File: config.mk
export PLATFORM = ihp-sg13g2
export DESIGN_NAME = atan2_cordic_flat
export DESIGN_NICKNAME = d
export VERILOG_FILES = /design/src/rtl/atan2_cordic_if.sv /design/src/rtl/atan2_cordic.sv /design/src/flat_wrapper.sv
export SDC_FILE = /design/constraint.sdc
export NUM_CORES = 2
export LEC_CHECK = 0
export BUFFER_PORTS_ARGS = -buffer_cell sg13g2_buf_2
export CAP_MARGIN = 20
export CORE_MARGIN = 20
export CORE_UTILIZATION = 55
export DETAILED_ROUTE_END_ITERATION = 8
export PLACE_DENSITY = 0.7
export SKIP_LAST_GASP = 1
export SLEW_MARGIN = 15
export SYNTH_ARGS = -nofsm -noshare
export SYNTH_HDL_FRONTEND = slang
export SYNTH_SLANG_ARGS = --single-unit
File: constraint.sdc
create_clock -name clk -period 29.9 [get_ports clk]
set_input_delay 1.495 -clock clk [delete_from_list [all_inputs] [get_ports clk]]
set_output_delay 1.495 -clock clk [all_outputs]
set_load 0.05 [all_outputs]
File: src/rtl/atan2_cordic_if.sv
// Vector-in / angle-out bundle for the atan2 CORDIC pipeline.
// No handshake: a new vector may be presented every cycle.
interface atan2_cordic_if #(
  parameter int WIDTH = 16
);
  logic signed [WIDTH-1:0] sink_x;
  logic signed [WIDTH-1:0] sink_y;
  logic signed [WIDTH-1:0] source;

  modport master (output sink_x, output sink_y, input source);
  modport slave  (input sink_x, input sink_y, output source);
endinterface

File: src/rtl/atan2_cordic.sv
// Fully pipelined four-quadrant arctangent, CORDIC vectoring mode.
// Stage 1 folds the vector into the right half-plane, stages 2 and 3 each run
// half of the micro-rotations, stage 4 rounds and saturates the angle.
// The result is available exactly 4 cycles after the vector is sampled.
module atan2_cordic #(
  parameter int WIDTH = 16
) (
  input  logic           clk,
  input  logic           reset,
  atan2_cordic_if.slave  bus
);

  localparam int XW    = WIDTH + 4;   // 2 integer guard bits + 2 fractional guard bits
  localparam int ZW    = WIDTH + 2;   // internal angle: 1 LSB = 2^-(WIDTH-1) rad
  localparam int NITER = WIDTH - 2;
  localparam int N1    = NITER / 2;
  localparam int N2    = NITER - N1;

  function automatic real pow2(input int n);
    real r;
    r = 1.0;
    for (int k = 0; k < n; k++) r = r * 2.0;
    return r;
  endfunction

  function automatic int scaled_pi(input int frac_bits);
    return $rtoi(3.141592653589793 * pow2(frac_bits) + 0.5);
  endfunction

  // round(atan(2^-i) * 2^(WIDTH-1)); the Taylor series converges fast for t <= 1/2.
  function automatic logic signed [ZW-1:0] atan_const(input int i);
    real t, term, sum;
    int  v;
    t = 1.0;
    for (int k = 0; k < i; k++) t = t / 2.0;
    if (i == 0) begin
      sum = 0.7853981633974483;
    end else begin
      sum  = 0.0;
      term = t;
      for (int k = 0; k < 40; k++) begin
        if (k % 2 == 1) sum = sum - term / real'(2 * k + 1);
        else            sum = sum + term / real'(2 * k + 1);
        term = term * t * t;
      end
    end
    v = $rtoi(sum * pow2(WIDTH - 1) + 0.5);
    return v[ZW-1:0];
  endfunction

  localparam int                     PI_Z_I = scaled_pi(WIDTH - 1);
  localparam int                     PI_O_I = scaled_pi(WIDTH - 3);
  localparam logic signed [ZW-1:0]    PI_Z   = PI_Z_I[ZW-1:0];
  localparam logic signed [WIDTH-1:0] PI_O   = PI_O_I[WIDTH-1:0];
  localparam logic signed [ZW-1:0]    HALF   = 2;

  // rot = 0 means the angle is known exactly without rotating (y == 0);
  // the output is then 0 or +pi depending on pi.
  typedef struct packed {
    logic signed [XW-1:0] x;
    logic signed [XW-1:0] y;
    logic signed [ZW-1:0] z;
    logic                 rot;
    logic                 pi;
  } stage_t;

  function automatic stage_t rotate(input stage_t s, input int sh,
                                    input logic signed [ZW-1:0] k);
    stage_t r;
    logic signed [XW-1:0] xs, ys, xsh, ysh;
    r   = s;
    xs  = s.x;
    ys  = s.y;
    xsh = xs >>> sh;
    ysh = ys >>> sh;
    if (!ys[XW-1]) begin
      r.x = xs + ysh;
      r.y = ys - xsh;
      r.z = s.z + k;
    end else begin
      r.x = xs - ysh;
      r.y = ys + xsh;
      r.z = s.z - k;
    end
    return r;
  endfunction

  logic signed [XW-1:0]    xe, ye;
  logic                    x_neg;
  stage_t                  s1_d, s1_q, s2_q;
  stage_t                  chain_a [0:N1];
  stage_t                  chain_b [0:N2];
  logic signed [ZW-1:0]    z3_q;
  logic                    rot3_q, pi3_q;
  logic signed [WIDTH-1:0] zq, zsat, source_d, source_q;

  // Quadrant fold: mirror left-half-plane vectors and start z at +/-pi.
  always_comb begin
    // NOTE: every output gets a default first so no path can infer a latch.
    s1_d  = '0;
    xe    = {{2{bus.sink_x[WIDTH-1]}}, bus.sink_x, 2'b00};
    ye    = {{2{bus.sink_y[WIDTH-1]}}, bus.sink_y, 2'b00};
    x_neg = bus.sink_x[WIDTH-1];
    s1_d.x   = x_neg ? -xe : xe;
    s1_d.y   = x_neg ? -ye : ye;
    s1_d.z   = !x_neg ? '0 : (bus.sink_y[WIDTH-1] ? -PI_Z : PI_Z);
    s1_d.rot = |bus.sink_y;
    s1_d.pi  = x_neg;
  end

  assign chain_a[0] = s1_q;
  for (genvar i = 0; i < N1; i++) begin : g_rot_a
    localparam logic signed [ZW-1:0] K = atan_const(i);
    assign chain_a[i+1] = rotate(chain_a[i], i, K);
  end

  assign chain_b[0] = s2_q;
  for (genvar i = 0; i < N2; i++) begin : g_rot_b
    localparam logic signed [ZW-1:0] K = atan_const(N1 + i);
    assign chain_b[i+1] = rotate(chain_b[i], N1 + i, K);
  end

  // Output stage: round half-up to WIDTH bits, clamp to +/-pi, or emit the exact case.
  always_comb begin
    zq = WIDTH'((z3_q + HALF) >>> 2);
    if (zq > PI_O)       zsat = PI_O;
    else if (zq < -PI_O) zsat = -PI_O;
    else                 zsat = zq;
    source_d = rot3_q ? zsat : (pi3_q ? PI_O : '0);
  end

  // Pipeline registers; reset clears every stage so only zero-vector results drain out.
  always_ff @(posedge clk or posedge reset) begin
    if (reset) begin
      s1_q     <= '0;
      s2_q     <= '0;
      z3_q     <= '0;
      rot3_q   <= 1'b0;
      pi3_q    <= 1'b0;
      source_q <= '0;
    end else begin
      // NOTE: non-blocking so each stage captures its predecessor's pre-edge value.
      s1_q     <= s1_d;
      s2_q     <= chain_a[N1];
      z3_q     <= chain_b[N2].z;
      rot3_q   <= chain_b[N2].rot;
      pi3_q    <= chain_b[N2].pi;
      source_q <= source_d;
    end
  end

  assign bus.source = source_q;

endmodule

File: src/flat_wrapper.sv
// flat-port wrapper written by rule: the top's interface ports become plain ports
module atan2_cordic_flat 
#(
  parameter int WIDTH = 16
)
  (clk, reset, bus_sink_x, bus_sink_y, bus_source);
  atan2_cordic_if #(.WIDTH(WIDTH)) bus_i ();
  input  logic clk;
  input  logic reset;
  input wire logic [$bits(bus_i.sink_x)-1:0] bus_sink_x;
  input wire logic [$bits(bus_i.sink_y)-1:0] bus_sink_y;
  output wire logic [$bits(bus_i.source)-1:0] bus_source;
  assign bus_i.sink_x = bus_sink_x;
  assign bus_i.sink_y = bus_sink_y;
  assign bus_source = bus_i.source;
  atan2_cordic #(.WIDTH(WIDTH)) u_core (.clk(clk), .reset(reset), .bus(bus_i));
endmodule
==> metrics.yaml <==
outcome:
  status: "complete, but fails checks"
  violations: "fanout limit"
setup_path:
  cp_max_fo: 8
  timing.rr.start: "u_core.chain_a[444]"
  max_stage_delay_ps: 540
  cp-start-kind: "flop"
  endpoint_kind: "flop"
  cp.arrival_ps: 15650
  slowest_stage: "nor4_1"
  reg2reg_to: "u_core.chain_b[477]"
  worst-setup-path-type: "flop to flop"
  r2r_cells: 76
  r2r_slack_ps: 14410
  critPathRequiredTime_ps: 30060
floorplan:
  top_level_ports: 50
  dieHeight_um: 443
  start_util_pct: 55.8
  core.rowCount: 105
  core_region_area_um2: 160000
  taps: 0
  die_x_um: 443
  dieArea_um2: 196000
sta:
  period_needed_ps: 15490
  period_share_pct: 51.8
  worst_pin_slew_ps: 677
  slew_headroom_pct: 73.0
  max_freq_mhz: 64.6
  finalHoldViolations: 0
  slew_viol_final: 0
  drv_fanout: 1
  setup_viol: 0
  setup_tns_ps: 0
  skew_ps: 21.9
  rsz0062_at_grt: "no"
clocking:
  clockRootBuffer: "buf_16"
  cts_buffers: 49
  cts_tree: "built"
  clock_path_buffers: 3
  clk_pin_slew_ps: 20
  cts_setup_buffers: 0
  post_cts_resized: 0
  cts_hold_buf: 0
  htree_levels: 5
  cts_num_sinks: 131
  clock_latency_ps: 320
logic_synthesis:
  synth_compound_area_share_pct: 22.0
  ys_seq_elements: 131
  synth_flop_cell: "dfrbpq_1"
  synth_xor_area_share_pct: 18.3
  synth_comb_area_leader: "simple AND/OR/NAND/NOR gates"
  postSynthAreaPerCell_um2: 11.0
  synth_simple_gate_area_share_pct: 32.3
  syn-num-nets: 8151
  synthDistinctLibCells: 46
  synth_mux_area_share_pct: 2.81
  yosysSeqAreaShare_pct: 7.20
  ys_warn_count: 1
  syn-cell-area_um2: 89100
  syn_inst: 8117
route:
  wl_per_cell_um: 24.7
  drtIter0Drc: 3651
  drc: 0
  wl_um: 183000
  avgViaCountPerCell: 6.98
  first_pass_iters: 5
  ant_nets: 0
  vias: 51600
global_route:
  grt_pass1_vias: 47600
  grt_max_degree: 17
  gr-usage-all-layers_pct: 11.7
  grt_antenna_before_repair: 0
  overflow: 0
  grt_pass1_wl_um: 293000
cells_and_area:
  layout_common_cells: "xnor2_1 (903), nand2_1 (714), nor2_1 (703), o21ai_1 (682), a21oi_1 (597)"
  final_cells: 7396
  drive_above_1_share_pct: 2.39
  final_common_cell: "xnor2_1"
  area_growth_pct: -9.00
  antenna_cells: 0
  final_nets: 7429
  design_area_um2: 81100
worst_hold_path:
  worstHoldStart: "u_core.chain_b[0]"
  worst_hold_path_type: "flop to flop"
  whs_path_depth: 0
  hold_end: "u_core.pi3_q"
placed_design:
  numPortBuffers: 49
  hpwl_um: 151000
  place.gp.congestion: 0.503
  place_area_um2: 78900
  dp.cells: 7344
run:
  cap_violations: 0
==> Yosys cell counts, drive strengths merged, types with 205 or more instances <==
master  count  area share, %
and2      253            2.6
nor2      712            5.8
nand2     720            5.9
nor3      241            2.5
buf      1241             15
a21o      227            3.2
xnor2     903             15
nand3     329            3.3
a21oi     621            6.5
nand2b    205            2.1
inv       321            2.0
o21ai     682            6.9
xor2      222            3.6
==> metrics by stage <==
step | util, % | setup slack, ps | hold slack [ps]
2_1_floorplan | - | 18690 | 184
3_3_place_gp | 49.4 | 15350 | 185
3_5_place_dp | 49.4 | 14840 | 186
4_1_cts | 50.8 | 14760 | 174
5_1_grt | 50.8 | 12740 | 189
6_report | 50.8 | 14410 | 189
==> sequential cells by signal, indices dropped and copies added (netlist names) <==
name               cells
u_core.chain_a        37
u_core.bus.source     16
u_core.rot3_q          1
u_core.z3_q           17
u_core.pi3_q           1
u_core.chain_b        59
==> metal layers <==
metal   GRT usage [%]  routed length [um]
Metal5              0                 208
Metal2           30.3               93300
Metal4          0.361               13300
Metal3           17.3               75800
==> layout make-up <==
cell class / instances / area (um2)
Fill cell: 9829 / 78500
Multi-Input combinational cell: 6424 / 67200
Sequential cell: 131 / 6420
Timing Repair Buffer: 468 / 3490
Clock buffer: 49 / 2220
Inverter: 321 / 1770
Clock inverter: 3 / 16.3
==> cell families (layout without fill, tap and decap cells) <==
| family | after synthesis | after routing |
|---|---|---|
| AO/OA/AOI/OAI | 1904 | 1904 |
| XOR/XNOR | 1125 | 1125 |
| buffers and inverters | 1562 | 841 |
| flip-flops | 131 | 131 |
| multiplexers | 137 | 137 |
| AND/OR/NAND/NOR | 3258 | 3258 |
==> worst max-delay path: cells and delay by family, from the launching register on <==
family / cells / cell delay [ps]
and+or+nand+nor: 27 / 5070
muxes: 3 / 550
buffers and inverters: 5 / 940
DFF: 1 / 220
xor gates and xnor gates: 4 / 770
AOI/OAI and AO/OA: 37 / 7760
==> worst max path at each step <==
stage | slack (ps) | start | cells past startpoint | endpoint
after floorplan | 18690 | u_core.chain_a[444] | 109 | u_core.chain_b[479]
after global placement | 15350 | u_core.chain_a[444] | 76 | u_core.chain_b[479]
after detailed placement | 14840 | u_core.chain_a[444] | 76 | u_core.chain_b[477]
after CTS | 14760 | u_core.chain_a[444] | 76 | u_core.chain_b[477]
after global routing | 12740 | u_core.chain_a[444] | 76 | u_core.chain_b[477]
final | 14410 | u_core.chain_a[444] | 76 | u_core.chain_b[477]
Power is left out: the tool's default activity adds up to more than one toggle a clock period on the data nets, which glitch-free logic cannot reach.
